[config.mk]
export PLATFORM = asap7
export DESIGN_NAME = arm_execute_stage
export DESIGN_NICKNAME = d
export VERILOG_FILES = /design/src/rtl/arm_execute_stage.sv
export SDC_FILE = /design/constraint.sdc
export NUM_CORES = 1
export LEC_CHECK = 0
export BUFFER_PORTS_ARGS = -buffer_cell BUFx4_ASAP7_75t_R
export CORE_AREA = 2.5 2.5 24.3 18
export CORNER = TC
export CTS_BUF_LIST = BUFx4_ASAP7_75t_R
export DETAILED_ROUTE_END_ITERATION = 10
export DIE_AREA = 0 0 26.8 20.5
export PLACE_DENSITY = 0.76
export SETUP_SLACK_MARGIN = 15.0
export SYNTH_ARGS = -nofsm -noshare
export SYNTH_HDL_FRONTEND = slang
export SYNTH_SLANG_ARGS = --single-unit
[constraint.sdc]
# times in ps, capacitances in fF
create_clock -name clk -period 1130 [get_ports clk]
set_input_delay 339 -clock clk [delete_from_list [all_inputs] [get_ports clk]]
set_output_delay 339 -clock clk [all_outputs]
set_load 10 [all_outputs]
[src/rtl/arm_execute_stage.sv]
// ARM data-processing execute stage: condition check against the registered NZCV flags,
// ALU op with flag update, and a single registered result slot using a valid/ready handshake.
module arm_execute_stage #(
   parameter logic [3:0] FLAGS_RESET = 4'b0000
) (
   input  logic        clk,
   input  logic        reset,
   input  logic        in_valid,
   output logic        in_ready,
   input  logic [31:0] src_a,
   input  logic [31:0] src_b,
   input  logic [3:0]  alu_op,
   input  logic        set_flags,
   input  logic [3:0]  cond,
   input  logic [3:0]  rd,
   output logic        out_valid,
   input  logic        out_ready,
   output logic [31:0] out_result,
   output logic [3:0]  out_rd,
   output logic        out_write,
   output logic [3:0]  flags
);

   typedef enum logic [3:0] {
      OP_AND, OP_EOR, OP_SUB, OP_RSB, OP_ADD, OP_ADC, OP_SBC, OP_RSC,
      OP_TST, OP_TEQ, OP_CMP, OP_CMN, OP_ORR, OP_MOV, OP_BIC, OP_MVN
   } alu_op_e;

   typedef enum logic [3:0] {
      CC_EQ, CC_NE, CC_CS, CC_CC, CC_MI, CC_PL, CC_VS, CC_VC,
      CC_HI, CC_LS, CC_GE, CC_LT, CC_GT, CC_LE, CC_AL, CC_NV
   } cond_e;

   logic        valid_q, valid_d;
   logic [31:0] result_q, result_d;
   logic [3:0]  rd_q, rd_d;
   logic        write_q, write_d;
   logic [3:0]  flags_q, flags_d;

   alu_op_e     op;
   cond_e       cc;
   logic        fn, fz, fc, fv;
   logic        pass, is_test, is_arith, accept;
   logic [31:0] add_x, add_y, res;
   logic        add_cin;
   logic [32:0] sum;
   logic [3:0]  nzcv;

   assign op = alu_op_e'(alu_op);
   assign cc = cond_e'(cond);
   assign {fn, fz, fc, fv} = flags_q;

   always_comb begin
      pass = 1'b0;
      unique case (cc)
         CC_EQ: pass = fz;
         CC_NE: pass = !fz;
         CC_CS: pass = fc;
         CC_CC: pass = !fc;
         CC_MI: pass = fn;
         CC_PL: pass = !fn;
         CC_VS: pass = fv;
         CC_VC: pass = !fv;
         CC_HI: pass = fc & !fz;
         CC_LS: pass = !fc | fz;
         CC_GE: pass = (fn == fv);
         CC_LT: pass = (fn != fv);
         CC_GT: pass = !fz & (fn == fv);
         CC_LE: pass = fz | (fn != fv);
         CC_AL: pass = 1'b1;
         CC_NV: pass = 1'b0;
      endcase
   end

   // Every arithmetic op is folded onto one 33-bit adder: x + y + cin.
   always_comb begin
      add_x    = src_a;
      add_y    = src_b;
      add_cin  = 1'b0;
      is_arith = 1'b1;
      res      = '0;
      unique case (op)
         OP_ADD, OP_CMN: ;
         OP_ADC:         add_cin = fc;
         OP_SUB, OP_CMP: begin add_y = ~src_b; add_cin = 1'b1; end
         OP_SBC:         begin add_y = ~src_b; add_cin = fc;   end
         OP_RSB:         begin add_x = src_b; add_y = ~src_a; add_cin = 1'b1; end
         OP_RSC:         begin add_x = src_b; add_y = ~src_a; add_cin = fc;   end
         default:        is_arith = 1'b0;
      endcase
      sum = {1'b0, add_x} + {1'b0, add_y} + {32'b0, add_cin};
      unique case (op)
         OP_AND, OP_TST: res = src_a & src_b;
         OP_EOR, OP_TEQ: res = src_a ^ src_b;
         OP_ORR:         res = src_a | src_b;
         OP_MOV:         res = src_b;
         OP_BIC:         res = src_a & ~src_b;
         OP_MVN:         res = ~src_b;
         default:        res = sum[31:0];
      endcase
      nzcv[3] = res[31];
      nzcv[2] = (res == '0);
      nzcv[1] = is_arith ? sum[32] : fc;
      nzcv[0] = is_arith ? ((add_x[31] == add_y[31]) & (sum[31] != add_x[31])) : fv;
   end

   assign is_test  = op inside {OP_TST, OP_TEQ, OP_CMP, OP_CMN};
   assign in_ready = !valid_q | out_ready;
   assign accept   = in_valid & in_ready;

   always_comb begin
      valid_d  = valid_q;
      result_d = result_q;
      rd_d     = rd_q;
      write_d  = write_q;
      flags_d  = flags_q;
      if (accept) begin
         valid_d  = 1'b1;
         result_d = res;
         rd_d     = rd;
         write_d  = pass & !is_test;
         if (pass & (set_flags | is_test)) flags_d = nzcv;
      end else if (valid_q & out_ready) begin
         valid_d = 1'b0;
      end
   end

   always_ff @(posedge clk) begin
      if (reset) begin
         valid_q  <= 1'b0;
         result_q <= '0;
         rd_q     <= '0;
         write_q  <= 1'b0;
         flags_q  <= FLAGS_RESET;
      end else begin
         valid_q  <= valid_d;
         result_q <= result_d;
         rd_q     <= rd_d;
         write_q  <= write_d;
         flags_q  <= flags_d;
      end
   end

   assign out_valid  = valid_q;
   assign out_result = result_q;
   assign out_rd     = rd_q;
   assign out_write  = write_q;
   assign flags      = flags_q;

endmodule

==> impl_metrics.yaml, run 1 <==
status:
  run_status: "completed"
cts:
  cts_made_buffers: 5
  tritoncts_num_sinks: 42
  cts_setup_buffers: 0
  tritoncts_clock_tree: "done"
  cts.repair.resized: 0
  worst_skew_pair.late_latency_ps: 57
  cts_max_level: 2
  maximum_buffer_depth_of_the_clock_tree: 2
  cts-hold-fix-buffers: 0
  clk_pin_slew_worst_paths_ps: 26
  cts_root_buffer: "BUFx4_ASAP7_75t_R"
sta:
  timing.hold.ws_ps: 59.8
  setup_viol_count_final: 0
  fin_worst_skew_ps: 3.06
  layout_min_cycle_time_ps: 980
  maxSlewViolCount: 0
  max_freq_mhz: 1020
  report.final.hold_viol_count: 0
  actual_transition_at_the_worst_max_transition_pin_ps: 223
  timing.final.crit_share: 0.867
  totalNegativeSetupSlack_ps: 0
  timing.slew.headroom: 0.304
  rsz0062_at_grt: "false"
die:
  die-width_microns: 26.8
  floorplan.die_area_sq_um: 549
  placement_rows: 56
  initial_utilization: 0.448
  io-pin-count: 124
  core_area_sq_um: 329
  die_boundary_height_microns: 20.5
synthesis:
  synth.top_cell.area_share: 0.0920
  ys_async_sr_fraction: 0
  synth.yosys.warnings: 1
  synth_top_area_cell: "AO21x1_ASAP7_75t_R"
  count_of_state_elements_after_synthesis: 42
  synth.lib_cells_used.distinct: 46
  post_synth_instance_area_sq_um: 147
  yosys-top-cells-area: "AO21x1_ASAP7_75t_R (9.2%), XNOR2x2_ASAP7_75t_R (8.7%), DFFHQNx1_ASAP7_75t_R (8.3%)"
  synth_common_cells: "AO21x1_ASAP7_75t_R (155), INVx1_ASAP7_75t_R (136), AND2x2_ASAP7_75t_R (111), BUFx2_ASAP7_75t_R (109), OA211x2_ASAP7_75t_R (88)"
  postSynth.topFlopCell: "DFFHQNx1_ASAP7_75t_R"
  syn-num-nets: 1477
  synth-seq-area-share: 0.0831
  postSynthAreaPerCell_sq_um: 0.106
  netlist_instances: 1394
  post-synth-top-count-cell: "AO21x1_ASAP7_75t_R"
route:
  wire_per_inst_microns: 2.86
  dr.first_iter.drc_count: 509
  m2_routed_length_mm: 1.63
  routed-via-count: 13800
  m4WireLength_microns: 905
  totalWireLength_mm: 4.36
  route.m3.wl_mm: 1.67
  remaining_drc_errors: 0
  drt-vias-per-instance: 9.04
  drt_first_pass_iters: 4
  antenna_violating_nets_post_route: 0
cells_and_area:
  final.fill_count: 1712
  count_of_inserted_antenna_diode_cells: 0
  layout-area-overhead-vs-synth_pct: 5.52
  drive_above_1_share: 0.417
  finish.utilization: 0.473
  stdcell_area_sq_um: 155
  design.final.nets: 1493
worst_hold_path:
  min_delay_path_depth: 1
  hold_path.class: "flip-flop to flip-flop"
power_and_ir_drop:
  vdd_ir_drop_max_mv: 1.29
  power_per_cell_area_nw_per_um2: 1870
  power_leakage_nw: 126
run:
  timing.max_cap.violations: 0
worst_setup_path:
  timing.critical_path.required_ps: 1176
  critical_path_s_largest_stage_delay_ps: 80
  end_kind: "flip-flop"
  critPathArrivalTime_ps: 1026
  timing.reg2reg.worst_path_depth: 17
  critical_path_class: "input pin to flip-flop"
  cp_cell_sequence: "BUFx4 > INVx2 > OR3x1 > BUFx3 > AOI21x1 > INVx1 > FAx1 > INVx1 > AND2x2 > AND3x1 > OR3x1 > AO221x1 > XNOR2x2 > AO221x1 > AND2x2 > AND5x1 > AND5x1 > AO31x2"
  timing.critical_path.from_type: "input pin"
  cp_max_fo: 41
  critPathSlowestCell: "INVx2_ASAP7_75t_R"
grt:
  gr-total-overflow: 0
  grtUsageTotal: 0.0901
  grt_pass1_wl_mm: 6.48
  vias_in_the_first_global_route: 11500
  grt_max_degree: 85
placement:
  hpwl_after_dpl_mm: 3.33
  placed_area_sq_um: 155
  gp_routability_congestion: 0.595
  numPortBuffers: 123
## metal layers
| layer | global-route usage | share of wire | up-vias |
|---|---|---|---|
| M7 | 0 | 0 | - |
| M6 | 0 | 0 | 0 |
| M5 | 0.0204 | 0.037 | 0 |
| M4 | 0.0495 | 0.21 | 80 |
| M3 | 0.140 | 0.38 | 1352 |
| M2 | 0.233 | 0.37 | 7255 |
| M1 | - | - | 5088 |
## worst paths after layout
| kind | startpoint | end | slack [ps] |
|---|---|---|---|
| worst max register to register | flags[1]$_SDFFE_PP0P_ | flags[2]$_SDFFE_PP0P_ | 548 |
| worst max-delay path | alu_op[1] | flags[2]$_SDFFE_PP0P_ | 150 |
| worst min register to register | out_result[27]$_SDFFE_PP0P_ | out_result[27]$_SDFFE_PP0P_ | 60 |
| worst min-delay path | out_result[27]$_SDFFE_PP0P_ | out_result[27]$_SDFFE_PP0P_ | 60 |
## worst max-delay path, delay by kind of cell
family | cells | cell delay, ps
buffers and inverters | 5 | 221
XOR/XNOR | 1 | 33
adder cells (fa/ha/maj) | 1 | 35
AND/OR/NAND/NOR | 7 | 248
AO/OA/AOI/OAI | 4 | 134
## cells by family after synthesis
logic type | synth area share
xor gates and xnor gates | 0.107
and+or+nand+nor | 0.273
AOI/OAI and AO/OA | 0.427
DFF | 0.0831
adders and majority gates | 0.00277
buffers and inverters | 0.107
## sequential cells by signal, summed over array words and instances (netlist names)
register and count:
out_result 32, flags 4, out_rd 4, out_valid 1, out_write 1
## cell usage in the layout, fill, tap and decap left out, types with 4 or more instances in the layout
master,synthesis,layout
OR4x1_ASAP7_75t_R,9,9
BUFx4_ASAP7_75t_R,0,128
AND3x1_ASAP7_75t_R,70,70
AND4x1_ASAP7_75t_R,16,16
AOI21x1_ASAP7_75t_R,37,37
OA33x2_ASAP7_75t_R,8,8
DFFHQNx1_ASAP7_75t_R,42,42
AOI221x1_ASAP7_75t_R,7,7
AO221x1_ASAP7_75t_R,27,27
AO222x2_ASAP7_75t_R,7,7
INVx2_ASAP7_75t_R,2,4
AO22x1_ASAP7_75t_R,6,6
BUFx3_ASAP7_75t_R,15,11
AND2x2_ASAP7_75t_R,111,111
OA22x2_ASAP7_75t_R,8,8
NOR2x1_ASAP7_75t_R,41,41
OA31x2_ASAP7_75t_R,6,6
XOR2x2_ASAP7_75t_R,16,16
INVx1_ASAP7_75t_R,136,135
XNOR2x2_ASAP7_75t_R,80,80
NOR3x1_ASAP7_75t_R,5,5
OAI21x1_ASAP7_75t_R,17,17
NAND2x1_ASAP7_75t_R,80,80
OR2x2_ASAP7_75t_R,25,25
OR3x1_ASAP7_75t_R,71,71
OAI22x1_ASAP7_75t_R,9,9
AND5x1_ASAP7_75t_R,11,11
AOI22x1_ASAP7_75t_R,5,5
AO31x2_ASAP7_75t_R,4,4
AO21x1_ASAP7_75t_R,155,155
AO32x1_ASAP7_75t_R,50,50
OA211x2_ASAP7_75t_R,88,88
AOI211x1_ASAP7_75t_R,22,22
OA21x2_ASAP7_75t_R,82,82
## through the flow
stage	total power, mW	setup WS, ps	std cells
6_report	0.291	150	1523
5_1_grt	0.299	135	1523
4_1_cts	0.288	161	1523
3_5_place_dp	0.266	94.8	1515
3_3_place_gp	0.264	105	1515
2_1_floorplan	0.232	125	1394
## final cells by class
class,count,area (sq um),area share
clock buffers,5,0.510,0.00328
clock inverters,3,0.204,0.00131
inverters,138,6.08,0.0391
multi-input cells,1087,119,0.768
flip-flops and latches,42,12.2,0.0788
well taps,112,3.27,0.0210
repair buffers,136,13.8,0.0888
## power by group
group | total [mW] | internal [mW] | switching, mW
combinational | 0.215 | 0.0985 | 0.117
clock | 0.0240 | 0.00900 | 0.0150
sequential | 0.0513 | 0.0495 | 0.00175
total | 0.291 | 0.157 | 0.133
(Power assumes the default switching activity.)
==> run 2: changes to the inputs <==
--- a/config.mk
+++ b/config.mk
@@ -6,12 +6,13 @@
 export NUM_CORES = 1
 export LEC_CHECK = 0
 export BUFFER_PORTS_ARGS = -buffer_cell BUFx4_ASAP7_75t_R
+export CAP_MARGIN = 10
 export CORE_AREA = 2.5 2.5 24.3 18
 export CORNER = TC
 export CTS_BUF_LIST = BUFx4_ASAP7_75t_R
 export DETAILED_ROUTE_END_ITERATION = 10
 export DIE_AREA = 0 0 26.8 20.5
-export PLACE_DENSITY = 0.76
+export PLACE_DENSITY = 0.63
 export SETUP_SLACK_MARGIN = 15.0
 export SYNTH_ARGS = -nofsm -noshare
 export SYNTH_HDL_FRONTEND = slang
==> constraint.sdc (replaced) <==
# times in ps, capacitances in fF
create_clock -name clk -period 1063 [get_ports clk]
set_input_delay 318.9 -clock clk [delete_from_list [all_inputs] [get_ports clk]]
set_output_delay 318.9 -clock clk [all_outputs]
set_load 10 [all_outputs]
==> run 2 against run 1 <==
Via count shrank 1.5%. Worst setup slack lost 22 ps. Core utilization is 0.053 points higher. Power up 6.4%. Count of clock-buffer cells in the layout up 2. Clock skew shrank 0.38 ps. Die area unchanged. First-iteration DRC count decreased by 18%. Critical path depth unchanged. Sequential share of layout area about the same.
==> impl_metrics.yaml, run 2 (synthesized netlist as in run 1, its figures left out) <==
power_and_ir_drop:
  power_switching_uw: 140
  power_per_cell_area_nw_per_um2: 1990
  sw_frac_of_total: 0.452
  cell_internal_pwr_uw: 169
  power_share_of_the_combinational_group: 0.739
  vdd_ir_drop_max_mv: 1.46
  power_leakage_nw: 127
  pwr-share-clk: 0.085
  final_power_uw: 309
  power.share.sequential: 0.176
cells_and_area:
  layout-area-overhead-vs-synth_pct: 5.64
  drive_above_1_share: 0.417
  most_common_cell_after_layout_fill_and_taps_aside: "AO21x1_ASAP7_75t_R"
  register_area_sq_um: 12.2
  final.fill_count: 1779
  finish.cell_count_without_fillers: 1524
  design.final.nets: 1495
  layout_common_cells: "AO21x1_ASAP7_75t_R (155), INVx1_ASAP7_75t_R (135), BUFx4_ASAP7_75t_R (130)"
  max_reg_flops: 32
  multi_input_area_sq_um: 119
  count_of_inserted_antenna_diode_cells: 0
  stdcell_area_sq_um: 156
route:
  remaining_drc_errors: 0
  antenna_violating_nets_post_route: 0
  dr.first_iter.drc_count: 418
  m2_routed_length_mm: 1.84
  m4WireLength_microns: 753
  wire_per_inst_microns: 2.91
  route.m3.wl_mm: 1.74
  drt_first_pass_iters: 6
  routed-via-count: 13600
  totalWireLength_mm: 4.43
  drt-vias-per-instance: 8.91
status:
  run_status: "completed"
sta:
  layout_min_cycle_time_ps: 935
  actual_transition_at_the_worst_max_transition_pin_ps: 203
  max_freq_mhz: 1070
  report.final.hold_viol_count: 0
  timing.slew.headroom: 0.364
  maxSlewViolCount: 0
  totalNegativeSetupSlack_ps: 0
  setup_viol_count_final: 0
  timing.final.crit_share: 0.880
  fin_worst_skew_ps: 2.68
  rsz0062_at_grt: "false"
grt:
  gr-total-overflow: 0
  grt_pass1_wl_mm: 6.57
  vias_in_the_first_global_route: 11300
  grtUsageTotal: 0.0919
  grt_max_degree: 84
placement:
  place.detailed.instances: 1517
  gp_routability_congestion: 0.590
  hpwl_after_dpl_mm: 3.38
  placed_area_sq_um: 155
  numPortBuffers: 123
cts:
  worst_skew_pair.late_latency_ps: 56
  cts-hold-fix-buffers: 0
  cts_made_buffers: 5
  cts_setup_buffers: 0
  clk_pin_slew_worst_paths_ps: 22
  cts.repair.resized: 0
  cts_root_buffer: "BUFx4_ASAP7_75t_R"
  maximum_buffer_depth_of_the_clock_tree: 2
  tritoncts_num_sinks: 42
  cts_max_level: 2
  tritoncts_clock_tree: "done"
run:
  timing.max_cap.violations: 0
die:
  die-width_microns: 26.8
  io-pin-count: 124
  placement_rows: 56
  initial_utilization: 0.448
  floorplan.die_area_sq_um: 549
  die_boundary_height_microns: 20.5
  core_area_sq_um: 329
worst_hold_path:
  min_delay_path_depth: 1
  hold_path.class: "flip-flop to flip-flop"
worst_setup_path:
  timing.reg2reg.worst_path_depth: 17
  end_kind: "flip-flop"
  cp_max_fo: 33
  timing.critical_path.from_type: "input pin"
  worst-r2r-setup-slack_ps: 481
  timing.critical_path.required_ps: 1108
  critical_path_class: "input pin to flip-flop"
  critPathArrivalTime_ps: 980
[run 2: layout make-up]
class,count,area share
Timing Repair Buffer,138,0.0898
Tap cell,112,0.0210
Inverter,138,0.0391
Multi-Input combinational cell,1087,0.767
Clock buffer,7,0.00459
Sequential cell,42,0.0787
[run 2: critical path, cell delays in order]
cell,delay (ps)
BUFx4_ASAP7_75t_R,42
INVx2_ASAP7_75t_R,46
OR3x1_ASAP7_75t_R,63
BUFx3_ASAP7_75t_R,56
AOI21x1_ASAP7_75t_R,37
INVx1_ASAP7_75t_R,21
FAx1_ASAP7_75t_R,37
INVx1_ASAP7_75t_R,14
AND2x2_ASAP7_75t_R,24
AND3x1_ASAP7_75t_R,21
OR3x1_ASAP7_75t_R,41
AO221x1_ASAP7_75t_R,44
XNOR2x2_ASAP7_75t_R,33
AO221x1_ASAP7_75t_R,29
AND2x2_ASAP7_75t_R,21
AND5x1_ASAP7_75t_R,40
AND5x1_ASAP7_75t_R,43
AO31x2_ASAP7_75t_R,22
[run 2: path summary, 6_finish.rpt]
check | start | endpoint
worst max-delay path | alu_op[0] | flags[2]$_SDFFE_PP0P_
worst min-delay path | out_result[27]$_SDFFE_PP0P_ | out_result[27]$_SDFFE_PP0P_
worst max register to register | flags[1]$_SDFFE_PP0P_ | flags[2]$_SDFFE_PP0P_
worst min register to register | out_result[27]$_SDFFE_PP0P_ | out_result[27]$_SDFFE_PP0P_
[run 2: power groups by stage]
stage                     Combinational (mW)  Sequential (mW)  Clock [mW]
final                                  0.229           0.0545      0.0261
after detailed placement               0.227           0.0565           0
after global placement                 0.226           0.0564           0
after global routing                   0.237           0.0548      0.0276
after floorplan                        0.190           0.0562           0
after CTS                              0.227           0.0546      0.0262
[run 2: layer usage]
metal  share of wire  vias up  track usage
M1                 -     5089            -
M2              0.42     7315        0.244
M3              0.39     1097        0.148
M4              0.17       72       0.0433
M5             0.021        0       0.0132
M6                 0        0            0
M7                 0        -            0
[run 2: through the flow]
step | hold slack [ps] | util | setup slack (ps)
6_report | 61.5 | 0.473 | 128
5_1_grt | 62.1 | 0.473 | 114
4_1_cts | 61.3 | 0.473 | 143
3_5_place_dp | 61.3 | 0.471 | 78.1
3_3_place_gp | 59.8 | 0.471 | 88.1
2_1_floorplan | 56.4 | - | 77.7
